**src/rtl/pulse_window_sequencer.sv**
```systemverilog
// Free-running window counter with start/stop/burst sequencing and a shadowed config port.
// f is driven low while lo_start <= count < lo_end; new config takes effect only at a period boundary.
module pulse_window_sequencer #(
    parameter int CNT_W        = 9,
    parameter int DEF_PERIOD   = 500,
    parameter int DEF_LO_START = 20,
    parameter int DEF_LO_END   = 90
) (
    input  logic             clock,
    input  logic             reset,
    input  logic             cfg_valid,
    output logic             cfg_ready,
    input  logic [CNT_W-1:0] cfg_period,
    input  logic [CNT_W-1:0] cfg_lo_start,
    input  logic [CNT_W-1:0] cfg_lo_end,
    output logic             cfg_err,
    input  logic             start,
    input  logic             oneshot,
    input  logic [7:0]       burst_len,
    input  logic             stop,
    output logic             busy,
    output logic [CNT_W-1:0] count,
    output logic             period_done,
    output logic             f
);

    localparam logic [CNT_W-1:0] DEF_PERIOD_V   = CNT_W'(DEF_PERIOD);
    localparam logic [CNT_W-1:0] DEF_LO_START_V = CNT_W'(DEF_LO_START);
    localparam logic [CNT_W-1:0] DEF_LO_END_V   = CNT_W'(DEF_LO_END);
    localparam logic [CNT_W-1:0] ONE_V          = CNT_W'(1);
    localparam logic [CNT_W-1:0] TWO_V          = CNT_W'(2);

    typedef enum logic [1:0] {
        ST_IDLE     = 2'd0,
        ST_RUN      = 2'd1,
        ST_STOPPING = 2'd2
    } state_t;

    state_t           state_q, state_d;
    logic [CNT_W-1:0] count_q, count_d;

    // Active configuration driving the waveform
    logic [CNT_W-1:0] period_q, period_d;
    logic [CNT_W-1:0] lo_start_q, lo_start_d;
    logic [CNT_W-1:0] lo_end_q, lo_end_d;

    // Shadow configuration waiting for a period boundary
    logic [CNT_W-1:0] sh_period_q, sh_period_d;
    logic [CNT_W-1:0] sh_lo_start_q, sh_lo_start_d;
    logic [CNT_W-1:0] sh_lo_end_q, sh_lo_end_d;
    logic             pending_q, pending_d;
    logic             cfg_err_q, cfg_err_d;

    logic             oneshot_q, oneshot_d;
    logic [7:0]       burst_target_q, burst_target_d;
    logic [7:0]       burst_cnt_q, burst_cnt_d;

    logic running;
    logic at_last;
    logic wrap;
    logic in_window;
    logic cfg_fire;
    logic cfg_ok;
    logic apply_cfg;
    logic burst_last;

    always_comb begin
        running   = (state_q != ST_IDLE);
        at_last   = (count_q == (period_q - ONE_V));
        wrap      = running && at_last;
        in_window = (count_q >= lo_start_q) && (count_q < lo_end_q);

        busy        = running;
        count       = count_q;
        period_done = wrap;
        f           = !(running && in_window);
        cfg_ready   = !pending_q;
        cfg_err     = cfg_err_q;
    end

    // Config handshake: validate on transfer, hold in shadow until it can be applied
    always_comb begin
        cfg_fire = cfg_valid && !pending_q;
        cfg_ok   = (cfg_period >= TWO_V) &&
                   (cfg_lo_start <= cfg_lo_end) &&
                   (cfg_lo_end <= cfg_period);

        // In IDLE the copy happens immediately; while running only at the wrap edge
        apply_cfg = pending_q && (!running || wrap);

        sh_period_d   = sh_period_q;
        sh_lo_start_d = sh_lo_start_q;
        sh_lo_end_d   = sh_lo_end_q;
        pending_d     = pending_q;
        period_d      = period_q;
        lo_start_d    = lo_start_q;
        lo_end_d      = lo_end_q;
        cfg_err_d     = cfg_fire && !cfg_ok;

        if (apply_cfg) begin
            period_d   = sh_period_q;
            lo_start_d = sh_lo_start_q;
            lo_end_d   = sh_lo_end_q;
            pending_d  = 1'b0;
        end

        // A transfer can only occur while nothing is pending, so it never races the copy
        if (cfg_fire && cfg_ok) begin
            sh_period_d   = cfg_period;
            sh_lo_start_d = cfg_lo_start;
            sh_lo_end_d   = cfg_lo_end;
            pending_d     = 1'b1;
        end
    end

    always_comb begin
        state_d        = state_q;
        count_d        = count_q;
        oneshot_d      = oneshot_q;
        burst_target_d = burst_target_q;
        burst_cnt_d    = burst_cnt_q;
        burst_last     = oneshot_q && (burst_cnt_q == (burst_target_q - 8'd1));

        unique case (state_q)
            ST_IDLE: begin
                count_d = '0;
                if (start && !stop) begin
                    state_d        = ST_RUN;
                    oneshot_d      = oneshot;
                    burst_target_d = (burst_len == 8'd0) ? 8'd1 : burst_len;
                    burst_cnt_d    = 8'd0;
                end
            end
            ST_RUN: begin
                if (at_last) begin
                    count_d = '0;
                    // A stop arriving on the last count of a period has nothing left to finish
                    if (stop || burst_last) begin
                        state_d = ST_IDLE;
                    end else if (oneshot_q) begin
                        burst_cnt_d = burst_cnt_q + 8'd1;
                    end
                end else begin
                    count_d = count_q + ONE_V;
                    if (stop) begin
                        state_d = ST_STOPPING;
                    end
                end
            end
            ST_STOPPING: begin
                if (at_last) begin
                    count_d = '0;
                    state_d = ST_IDLE;
                end else begin
                    count_d = count_q + ONE_V;
                end
            end
            default: begin
                state_d = ST_IDLE;
                count_d = '0;
            end
        endcase
    end

    always_ff @(posedge clock) begin
        if (reset) begin
            state_q        <= ST_IDLE;
            count_q        <= '0;
            period_q       <= DEF_PERIOD_V;
            lo_start_q     <= DEF_LO_START_V;
            lo_end_q       <= DEF_LO_END_V;
            sh_period_q    <= DEF_PERIOD_V;
            sh_lo_start_q  <= DEF_LO_START_V;
            sh_lo_end_q    <= DEF_LO_END_V;
            pending_q      <= 1'b0;
            cfg_err_q      <= 1'b0;
            oneshot_q      <= 1'b0;
            burst_target_q <= 8'd1;
            burst_cnt_q    <= 8'd0;
        end else begin
            state_q        <= state_d;
            count_q        <= count_d;
            period_q       <= period_d;
            lo_start_q     <= lo_start_d;
            lo_end_q       <= lo_end_d;
            sh_period_q    <= sh_period_d;
            sh_lo_start_q  <= sh_lo_start_d;
            sh_lo_end_q    <= sh_lo_end_d;
            pending_q      <= pending_d;
            cfg_err_q      <= cfg_err_d;
            oneshot_q      <= oneshot_d;
            burst_target_q <= burst_target_d;
            burst_cnt_q    <= burst_cnt_d;
        end
    end

endmodule

```
**config.mk**
```make
export PLATFORM = ihp-sg13g2
export DESIGN_NAME = pulse_window_sequencer
export DESIGN_NICKNAME = d
export VERILOG_FILES = /design/src/rtl/pulse_window_sequencer.sv
export SDC_FILE = /design/constraint.sdc
export NUM_CORES = 1
export LEC_CHECK = 0
export ABC_AREA = 1
export BUFFER_PORTS_ARGS = -buffer_cell sg13g2_buf_2
export CORE_MARGIN = 18
export CORE_UTILIZATION = 45
export CTS_CLUSTER_DIAMETER = 80
export DETAILED_ROUTE_END_ITERATION = 16
export GPL_TIMING_DRIVEN = 0
export HOLD_SLACK_MARGIN = 0.03
export SLEW_MARGIN = 20
export SYNTH_ARGS = -nofsm -noshare
export SYNTH_HDL_FRONTEND = slang
export SYNTH_SLANG_ARGS = --single-unit
```
**constraint.sdc**
```tcl
create_clock -name clock -period 4 [get_ports clock]
set_input_delay 0.2 -clock clock [delete_from_list [all_inputs] [get_ports clock]]
set_output_delay 0.2 -clock clock [all_outputs]
set_load 0.02 [all_outputs]
```
==> flow_metrics.env, run 1 <==
export IMPL_cpMaxStageDelayCell="dfrbpq_1"
export IMPL_syn2layout_area_growth_pct=19.9
export IMPL_start_kind="flop"
export IMPL_antenna_found_initial=0
export IMPL_numCtsBuffers=17
export IMPL_grt_max_degree=17
export IMPL_diodes=0
export IMPL_h_tree_depth=4
export IMPL_violations="fanout limit"
export IMPL_nets=848
export IMPL_totalWireLength_um=17000
export IMPL_ys_warn_count=1
export IMPL_vias_per_cell=5.31
export IMPL_tritoncts="built"
export IMPL_combPwrFrac=0.178
export IMPL_p_int_mw=1.69
export IMPL_reg2reg_depth=16
export IMPL_p_seq_frac=0.579
export IMPL_routedWlPerCell_um=20.8
export IMPL_die_area_sq_mm=0.0305
export IMPL_min_path_type="in -> reg"
export IMPL_peakVddDrop_v=0.00409
export IMPL_timing_rr_start="period_q[1]"
export IMPL_switching_share=0.232
export IMPL_antenna_left=0
export IMPL_power_density_mw_per_mm2=212
export IMPL_clock_fmax_mhz=507
export IMPL_metal4_length_um=566
export IMPL_drt_iter0_drc=215
export IMPL_worstPathRequired_ns=4.21
export IMPL_fp_dieH_um=175
export IMPL_tightest_slew_ns=0.421
export IMPL_whs_ns=0.0441
export IMPL_finalSetupTns_ns=0
export IMPL_worst_setup_path_end_kind="flop"
export IMPL_dp_cells=787
export IMPL_tap_cells=0
export IMPL_dpl_cell_area_sq_mm=0.00991
export IMPL_cts_resized=0
export IMPL_cts_sinks=84
export IMPL_power_mw=2.20
export IMPL_fin_ws_ns=2.03
export IMPL_setup_viol=0
export IMPL_synth_distinct_cells=26
export IMPL_yosysSeqAreaShare=0.475
export IMPL_vias=4339
export IMPL_fin_util=0.552
export IMPL_synthesis_area_sq_mm=0.00866
export IMPL_ios=55
export IMPL_power_switching_mw=0.511
export IMPL_syn_area_per_cell_sq_um=13.8
export IMPL_drc=0
export IMPL_grt_pass1_vias=4420
export IMPL_multi_input_area_sq_mm=0.00380
export IMPL_grt_util_all_layers=0.0774
export IMPL_wl_metal3_um=7740
export IMPL_cp_arrival_ns=2.19
export IMPL_leakage_nw=563
export IMPL_gp_congestion=0.562
export IMPL_seq_area_sq_mm=0.00412
export IMPL_ys_ff_latch=84
export IMPL_nFillCells=1119
export IMPL_path_cells="nor2_2, nand3_1, nor2_2, nand2_2, nand2_1, xnor2_1, nor2_1, nand2_2, nor2_2, inv_2, nand2_2, nand2_2, buf_4, buf_1, o21ai_1, a21oi_1"
export IMPL_final_hold_violation_count=0
export IMPL_worstSetupPathType="reg -> reg"
export IMPL_postSynthCellCount=628
export IMPL_rows=36
export IMPL_cap_violations=0
export IMPL_skew_ns=0.00511
export IMPL_timing_rr_end="period_q[3]"
export IMPL_final_cells=817
export IMPL_clk_latency_ns=0.34
export IMPL_period_needed_ns=1.97
export IMPL_die_x_um=175
export IMPL_io_buffers=53
export IMPL_drv_fanout=1
export IMPL_crit_top_cell="nand2_2"
export IMPL_startpoint="period_q[1]"
export IMPL_reg2reg_slack_ns=2.03
export IMPL_slew_limit_headroom=0.832
export IMPL_post_dp_hpwl_um=14000
export IMPL_dr_pass1_iters=5
export IMPL_postCtsHoldBufs=1
export IMPL_p_clk_frac=0.243
export IMPL_clockBufferDepth=2
export IMPL_outcome="complete, but fails checks"
export IMPL_overflow=0
export IMPL_crit_fanout=8
export IMPL_design_area_sq_mm=0.0104
export IMPL_crit_end="period_q[3]"
export IMPL_layout_drive_gt1_share=0.133
export IMPL_slew_viol_final=0
export IMPL_rsz0062_at_grt="false"
export IMPL_slowest_delay_ns=0.20
export IMPL_fin_crit_sh=0.493
export IMPL_clk_pin_slew_ns=0.04
export IMPL_coreArea_sq_mm=0.0188
export IMPL_postCtsSetupRepairBufs=0
export IMPL_clock_root_buffer="buf_4"
export IMPL_wl_metal2_um=8660
export IMPL_place_ws_ns=2.03
export IMPL_grt_pass1_wl_um=27000
export IMPL_initial_core_util=0.460
[sequential cells by signal, indices dropped and copies added (netlist names), 2 cells and up]
name,count
lo_end_q,9
sh_lo_end_q,9
sh_period_q,9
burst_cnt_q,8
burst_target_q,8
lo_start_q,9
period_q,9
state_q,2
sh_lo_start_q,9
count,9
[placed cells by master (no fill, tap or decap), drive strengths merged]
cell / n
a221oi: 1
nand2: 109
nor3: 10
dlygate4sd3: 1
inv: 101
and2: 1
nor4: 3
a22oi: 23
tiehi: 84
nand3: 51
nand4: 3
nor2b: 19
dfrbpq: 84
a21o: 4
nand2b: 6
xnor2: 13
o21ai: 69
a21oi: 46
buf: 120
nor2: 69
[power by group through the flow]
stage | Combinational, mW | Sequential [mW] | Clock [mW]
2_1_floorplan | 0.282 | 1.27 | 0
3_3_place_gp | 0.366 | 1.28 | 0
3_5_place_dp | 0.389 | 1.29 | 0
4_1_cts | 0.391 | 1.27 | 0.551
5_1_grt | 0.444 | 1.28 | 0.583
6_report | 0.392 | 1.27 | 0.536
[cell usage after synthesis, drive strengths merged]
cell type  number  area (sq um)
nand2         109           827
o21ai          69           626
and2            1          9.07
nand3          51           463
nand2b          6          54.4
nor3           10          90.7
a221oi          1          14.5
a22oi          23           250
dfrbpq         84          4120
nor2b          19           172
nor2           69           570
inv            89           497
nand4           3          32.7
xnor2          13           189
buf            27           240
a21o            4          50.8
tiehi           1          7.26
a21oi          46           417
nor4            3          32.7
[cells by family after synthesis]
group | count (synthesis) | share of synthesized area
simple gates | 271 | 0.260
compound gates | 143 | 0.157
buf+inv | 116 | 0.0851
flops | 84 | 0.475
xor+xnor | 13 | 0.0218
other cells | 1 | 0.000838
[final cells by class]
class | count | area share
clock buffer | 17 | 0.0377
multi-input combinational | 427 | 0.366
tie | 84 | 0.0587
clock inverter | 12 | 0.00629
inverter | 89 | 0.0479
sequential | 84 | 0.396
timing repair buffer | 77 | 0.0640
buffer | 27 | 0.0231
[worst min path at each step]
stage                       from           endpoint  slack (ns)  depth (start not counted)
2_1_floorplan      lo_start_q[0]      lo_start_q[0]        0.27                          2
3_3_place_gp    sh_lo_start_q[5]   sh_lo_start_q[5]        0.30                          2
3_5_place_dp   burst_target_q[4]  burst_target_q[4]        0.30                          2
4_1_cts                cfg_valid            cfg_err        0.03                          3
5_1_grt                cfg_valid            cfg_err        0.04                          3
6_report               cfg_valid            cfg_err        0.04                          3
[critical path, delay by kind of cell (launching register included)]
family / cells / cell delay [ns]
DFF: 1 / 0.20
xor gates and xnor gates: 1 / 0.06
AOI/OAI and AO/OA: 2 / 0.27
and+or+nand+nor: 10 / 1.01
buffers and inverters: 3 / 0.32
[layer usage]
layer	GRT usage	share of wire
Metal5	0	0
Metal2	0.189	0.51
Metal3	0.126	0.46
Metal4	0.00178	0.033
Power figures use the tool's default switching activity.
==> run 2: changes to the inputs <==
--- a/config.mk
+++ b/config.mk
@@ -13,6 +13,7 @@
 export DETAILED_ROUTE_END_ITERATION = 16
 export GPL_TIMING_DRIVEN = 0
 export HOLD_SLACK_MARGIN = 0.03
+export PLACE_DENSITY = 0.67
 export SLEW_MARGIN = 20
 export SYNTH_ARGS = -nofsm -noshare
 export SYNTH_HDL_FRONTEND = slang
==> constraint.sdc (replaced) <==
create_clock -name clock -period 1.6 [get_ports clock]
set_input_delay 0.08 -clock clock [delete_from_list [all_inputs] [get_ports clock]]
set_output_delay 0.08 -clock clock [all_outputs]
set_load 0.02 [all_outputs]
==> run 2 against run 1 <==
Against the previous run:
- the run ends with fanout limit, setup timing unresolved
- count of clock-buffer cells in the layout unchanged
- clock power rose to 2.5 times the previous value
- sequential cell count unchanged
- register-to-register slack worse by 2.2 ns
- combinational power rose to 3.2 times the previous value
- global-route usage up 0.89 points
- critical path depth up 3
- final cell count up 8.7%
- routed wire length up 14%
- largest cell class unchanged
- largest power group unchanged
==> flow_metrics.env, run 2 (same netlist as run 1, synthesis figures left out) <==
export IMPL_grt_max_degree=17
export IMPL_h_tree_depth=4
export IMPL_use_metal3=0.134
export IMPL_vias_per_cell=5.44
export IMPL_tightest_slew_ns=0.220
export IMPL_clockBufferDepth=2
export IMPL_coreArea_sq_mm=0.0188
export IMPL_dr_pass1_iters=4
export IMPL_slew_viol_final=0
export IMPL_skew_ns=0.00888
export IMPL_gp_congestion=0.574
export IMPL_reg2reg_slack_ns=-0.17
export IMPL_layout_drive_gt1_share=0.191
export IMPL_nets=919
export IMPL_clock_root_buffer="buf_4"
export IMPL_min_from="stop"
export IMPL_power_mw=5.80
export IMPL_metal4_length_um=892
export IMPL_final_common_cell="inv_1"
export IMPL_tritoncts="built"
export IMPL_drv_fanout=1
export IMPL_io_buffers=53
export IMPL_routedWlPerCell_um=21.8
export IMPL_rsz0062_at_grt="true"
export IMPL_die_area_sq_mm=0.0305
export IMPL_overflow=0
export IMPL_die_x_um=175
export IMPL_peakVddDrop_v=0.0125
export IMPL_design_area_sq_mm=0.0118
export IMPL_worstPathRequired_ns=1.80
export IMPL_p_seq_frac=0.551
export IMPL_rows=36
export IMPL_start_kind="flop"
export IMPL_ios=55
export IMPL_antenna_found_initial=0
export IMPL_clk_pin_slew_ns=0.03
export IMPL_wl_metal2_um=10000
export IMPL_clk_latency_ns=0.34
export IMPL_p_int_mw=4.43
export IMPL_p_clk_frac=0.231
export IMPL_worstSetupPathType="reg -> reg"
export IMPL_wl_metal3_um=8400
export IMPL_period_needed_ns=1.77
export IMPL_fin_ws_ns=-0.172
export IMPL_diodes=0
export IMPL_startpoint="period_q[1]"
export IMPL_final_cell_mix="inv_1 (95), nand2_1 (87), tiehi (84)"
export IMPL_fin_util=0.625
export IMPL_power_density_mw_per_mm2=494
export IMPL_timing_rr_end="lo_end_q[6]"
export IMPL_min_to="state_q[1]"
export IMPL_dp_cells=787
export IMPL_grt_use_metal4=0.00312
export IMPL_tap_cells=0
export IMPL_fp_dieH_um=175
export IMPL_crit_fanout=8
export IMPL_leakage_nw=514
export IMPL_grt_use_metal2=0.219
export IMPL_nFillCells=1001
export IMPL_busiest_layer="Metal2"
export IMPL_syn2layout_area_growth_pct=35.8
export IMPL_final_hold_violation_count=0
export IMPL_drc=0
export IMPL_cts_sinks=84
export IMPL_violations="fanout limit, setup timing"
export IMPL_antenna_left=0
export IMPL_worst_setup_path_end_kind="flop"
export IMPL_reg2reg_depth=19
export IMPL_final_cells=888
export IMPL_setup_viol=45
export IMPL_combPwrFrac=0.218
export IMPL_post_dp_hpwl_um=14300
export IMPL_switching_share=0.236
export IMPL_min_path_type="in -> reg"
export IMPL_fin_crit_sh=1.11
export IMPL_power_switching_mw=1.37
export IMPL_slew_limit_headroom=0.912
export IMPL_vias=4832
export IMPL_initial_core_util=0.460
export IMPL_cp_arrival_ns=1.97
export IMPL_drt_iter0_drc=274
export IMPL_multi_input_area_sq_mm=0.00393
export IMPL_grt_util_all_layers=0.0863
export IMPL_seq_area_sq_mm=0.00413
export IMPL_hold_depth=6
export IMPL_totalWireLength_um=19300
export IMPL_grt_pass1_wl_um=30200
export IMPL_outcome="complete, but fails checks"
export IMPL_grt_pass1_vias=4841
export IMPL_timing_rr_start="period_q[1]"
export IMPL_numCtsBuffers=17
export IMPL_dpl_cell_area_sq_mm=0.00991
export IMPL_cap_violations=0
export IMPL_clock_fmax_mhz=564
[run 2: power by group through the flow]
stage,Combinational (mW),Sequential [mW],Clock (mW)
after global placement,0.915,3.21,0
after CTS,1.17,3.19,1.37
final,1.27,3.20,1.34
after floorplan,0.706,3.18,0
after detailed placement,0.975,3.21,0
after global routing,1.40,3.22,1.45
[run 2: per-stage QoR]
| step | TNS (ns) | hold slack (ns) | setup WS, ns |
|---|---|---|---|
| global placement | -3.49 | 0.261 | -0.167 |
| finish | -4.08 | 0.0924 | -0.172 |
| CTS | -2.76 | 0.0373 | -0.120 |
| detailed placement | -9.62 | 0.269 | -0.333 |
| global route | -9.92 | 0.0841 | -0.271 |
| floorplan | 0 | 0.180 | 0.155 |
[run 2: worst max-delay path, stage by stage, from the launching register on]
cell and delay [ns]:
dfrbpq_2 0.19, nor2_2 0.08, nand3_1 0.15, buf_1 0.11
nand2_1 0.04, nand2_1 0.07, xnor2_1 0.10, nand2_2 0.08
nor2_2 0.07, nand2_2 0.05, nor2_2 0.08, inv_2 0.05
nand2_2 0.04, nand2_2 0.12, buf_8 0.12, inv_8 0.04
buf_16 0.07, buf_16 0.07, a21oi_2 0.05, o21ai_1 0.07
[run 2: worst max-delay path by stage]
stage | cells past startpoint | slack [ns] | endpoint
5_1_grt | 18 | -0.27 | lo_end_q[4]
3_5_place_dp | 17 | -0.33 | period_q[7]
4_1_cts | 19 | -0.12 | lo_end_q[4]
3_3_place_gp | 15 | -0.17 | period_q[3]
2_1_floorplan | 16 | 0.15 | burst_cnt_q[6]
6_report | 19 | -0.17 | lo_end_q[6]
[run 2: final cells by class]
type,instances,share of cell area
tie,84,0.0518
buffer,25,0.0238
multi-input combinational,427,0.335
clock inverter,12,0.00555
timing repair buffer,150,0.156
inverter,89,0.0437
clock buffer,17,0.0333
sequential,84,0.351
[run 2: what timing repair did]
item                                    in CTS  in global routing
pin swaps                                   25                 18
resized for setup                           48                 42
gates cloned                                 0                  0
hold buffers                                39                  0
setup buffers                               26                 11
endpoints found under the setup margin      47                 76
hold endpoints to repair                    41                  0
[run 2: per-layer routing]
layer | vias to the layer above | share of wire
Metal1 | 2546 | -
Metal2 | 2122 | 0.52
Metal3 | 164 | 0.43
Metal4 | 0 | 0.046
Metal5 | - | 0
==> run 3: changes to the inputs <==
--- a/config.mk
+++ b/config.mk
@@ -13,7 +13,7 @@
 export DETAILED_ROUTE_END_ITERATION = 16
 export GPL_TIMING_DRIVEN = 0
 export HOLD_SLACK_MARGIN = 0.03
-export PLACE_DENSITY = 0.67
+export PLACE_DENSITY = 0.76
 export SLEW_MARGIN = 20
 export SYNTH_ARGS = -nofsm -noshare
 export SYNTH_HDL_FRONTEND = slang
==> run 3 against run 2 <==
Against the previous run:
- the flow still finishes with violations (fanout limit, setup timing)
- design area is essentially flat
- final cell count shrank 0.23%
- routed wire length grew 0.22%
- sequential power is essentially flat
- clock power is essentially flat
- critical path depth is the same
- core utilization is essentially flat
- register-to-register slack lost 0.03 ns
==> flow_metrics.env, run 3 (same netlist as run 1, synthesis figures left out) <==
export IMPL_wl_metal3_um=7800
export IMPL_totalWireLength_um=19400
export IMPL_die_area_sq_mm=0.0305
export IMPL_clock_root_buffer="buf_4"
export IMPL_outcome="complete, but fails checks"
export IMPL_final_hold_violation_count=0
export IMPL_vias=4912
export IMPL_tightest_slew_ns=0.229
export IMPL_leakage_nw=521
export IMPL_overflow=0
export IMPL_dpl_cell_area_sq_mm=0.00991
export IMPL_numCtsBuffers=17
export IMPL_dr_pass1_iters=5
export IMPL_crit_fanout=8
export IMPL_vias_per_cell=5.54
export IMPL_power_switching_mw=1.39
export IMPL_gp_congestion=0.580
export IMPL_seq_area_sq_mm=0.00413
export IMPL_worstSetupPathType="reg -> reg"
export IMPL_grt_pass1_wl_um=30600
export IMPL_whs_ns=0.0514
export IMPL_cap_violations=0
export IMPL_clock_fmax_mhz=556
export IMPL_cp_arrival_ns=2.01
export IMPL_finalSetupTns_ns=-6.46
export IMPL_grt_max_degree=17
export IMPL_antenna_found_initial=0
export IMPL_die_x_um=175
export IMPL_worst_setup_path_end_kind="flop"
export IMPL_setup_viol=47
export IMPL_fp_dieH_um=175
export IMPL_grt_util_all_layers=0.0877
export IMPL_post_dp_hpwl_um=14100
export IMPL_initial_core_util=0.460
export IMPL_clockBufferDepth=2
export IMPL_ios=55
export IMPL_design_area_sq_mm=0.0118
export IMPL_antenna_left=0
export IMPL_combPwrFrac=0.219
export IMPL_cts_sinks=84
export IMPL_rows=36
export IMPL_final_cell_mix="inv_1 (95), nand2_1 (91), tiehi (84)"
export IMPL_dp_cells=787
export IMPL_drt_iter0_drc=319
export IMPL_rsz0062_at_grt="true"
export IMPL_drc=0
export IMPL_metal4_length_um=1280
export IMPL_period_needed_ns=1.80
export IMPL_skew_ns=0.00546
export IMPL_layout_drive_gt1_share=0.194
export IMPL_p_seq_frac=0.550
export IMPL_h_tree_depth=4
export IMPL_p_int_mw=4.42
export IMPL_violations="fanout limit, setup timing"
export IMPL_nFillCells=964
export IMPL_tritoncts="built"
export IMPL_diodes=0
export IMPL_clk_latency_ns=0.34
export IMPL_grt_pass1_vias=4824
export IMPL_clk_pin_slew_ns=0.03
export IMPL_power_density_mw_per_mm2=493
export IMPL_switching_share=0.239
export IMPL_syn2layout_area_growth_pct=35.9
export IMPL_io_buffers=53
export IMPL_worstPathRequired_ns=1.81
export IMPL_final_cells=886
export IMPL_coreArea_sq_mm=0.0188
export IMPL_fin_crit_sh=1.12
export IMPL_min_path_type="in -> reg"
export IMPL_final_common_cell="inv_1"
export IMPL_fin_ws_ns=-0.199
export IMPL_slew_viol_final=0
export IMPL_routedWlPerCell_um=21.8
export IMPL_slew_limit_headroom=0.908
export IMPL_peakVddDrop_v=0.0107
export IMPL_drv_fanout=1
export IMPL_multi_input_area_sq_mm=0.00395
export IMPL_start_kind="flop"
export IMPL_p_clk_frac=0.231
export IMPL_tap_cells=0
export IMPL_wl_metal2_um=10300
export IMPL_nets=917
## run 3: critical path, stage by stage (launching register included)
cell,delay [ns]
dfrbpq_2,0.19
nor2_2,0.09
nand3_1,0.17
buf_1,0.12
nand2_2,0.04
nand2_2,0.04
xnor2_1,0.10
nand2_2,0.08
nor2_2,0.08
nand2_2,0.06
nor2_2,0.09
inv_2,0.06
nand2_2,0.05
nand2_2,0.12
buf_8,0.12
inv_8,0.03
buf_8,0.07
buf_16,0.07
a21oi_2,0.07
o21ai_1,0.05
## run 3: path summary, 6_finish.rpt
kind / endpoint / from / cells after the start / slack [ns]
setup / recovery: period_q[7] / period_q[0] / 19 / -0.20
hold / removal: sh_lo_end_q[7] / cfg_lo_end[7] / 3 / 0.05
setup reg to reg: period_q[7] / period_q[0] / 19 / -0.20
hold reg to reg: lo_end_q[7] / lo_end_q[7] / 2 / 0.30
## run 3: final cells by class
| cell class | count | share of cell area |
|---|---|---|
| multi-input cells | 427 | 0.336 |
| clock inverters | 12 | 0.00555 |
| flip-flops and latches | 84 | 0.351 |
| tie cells | 84 | 0.0518 |
| inverters | 89 | 0.0433 |
| plain buffers | 25 | 0.0233 |
| repair buffers | 148 | 0.156 |
| clock buffers | 17 | 0.0333 |
## run 3: what timing repair did
item                                    CTS  global route
gates cloned                              0             0
resized for setup                        56            36
hold endpoints to repair                 39             1
hold buffers                             36             1
endpoints found under the setup margin   46            78
setup buffers                            27             9
pin swaps                                25            20
## run 3: power by group through the flow
stage / logic (mW) / clock network, mW / registers [mW]
floorplan: 0.706 / 0 / 3.18
finish: 1.27 / 1.34 / 3.20
detailed placement: 0.994 / 0 / 3.21
CTS: 1.20 / 1.36 / 3.18
global placement: 0.913 / 0 / 3.20
global route: 1.40 / 1.46 / 3.21
## run 3: per-stage QoR
| step | total power [mW] | util | setup WS (ns) |
|---|---|---|---|
| floorplan | 3.89 | - | 0.155 |
| global placement | 4.11 | 0.518 | -0.159 |
| detailed placement | 4.20 | 0.527 | -0.372 |
| CTS | 5.75 | 0.613 | -0.137 |
| global route | 6.07 | 0.626 | -0.325 |
| finish | 5.81 | 0.626 | -0.199 |
## run 3: metal layers
| metal | GRT usage | up-vias | part of all wire |
|---|---|---|---|
| Metal3 | 0.123 | 231 | 0.40 |
| Metal5 | 0 | - | 0 |
| Metal1 | - | 2534 | - |
| Metal2 | 0.236 | 2145 | 0.53 |
| Metal4 | 0.00610 | 2 | 0.066 |
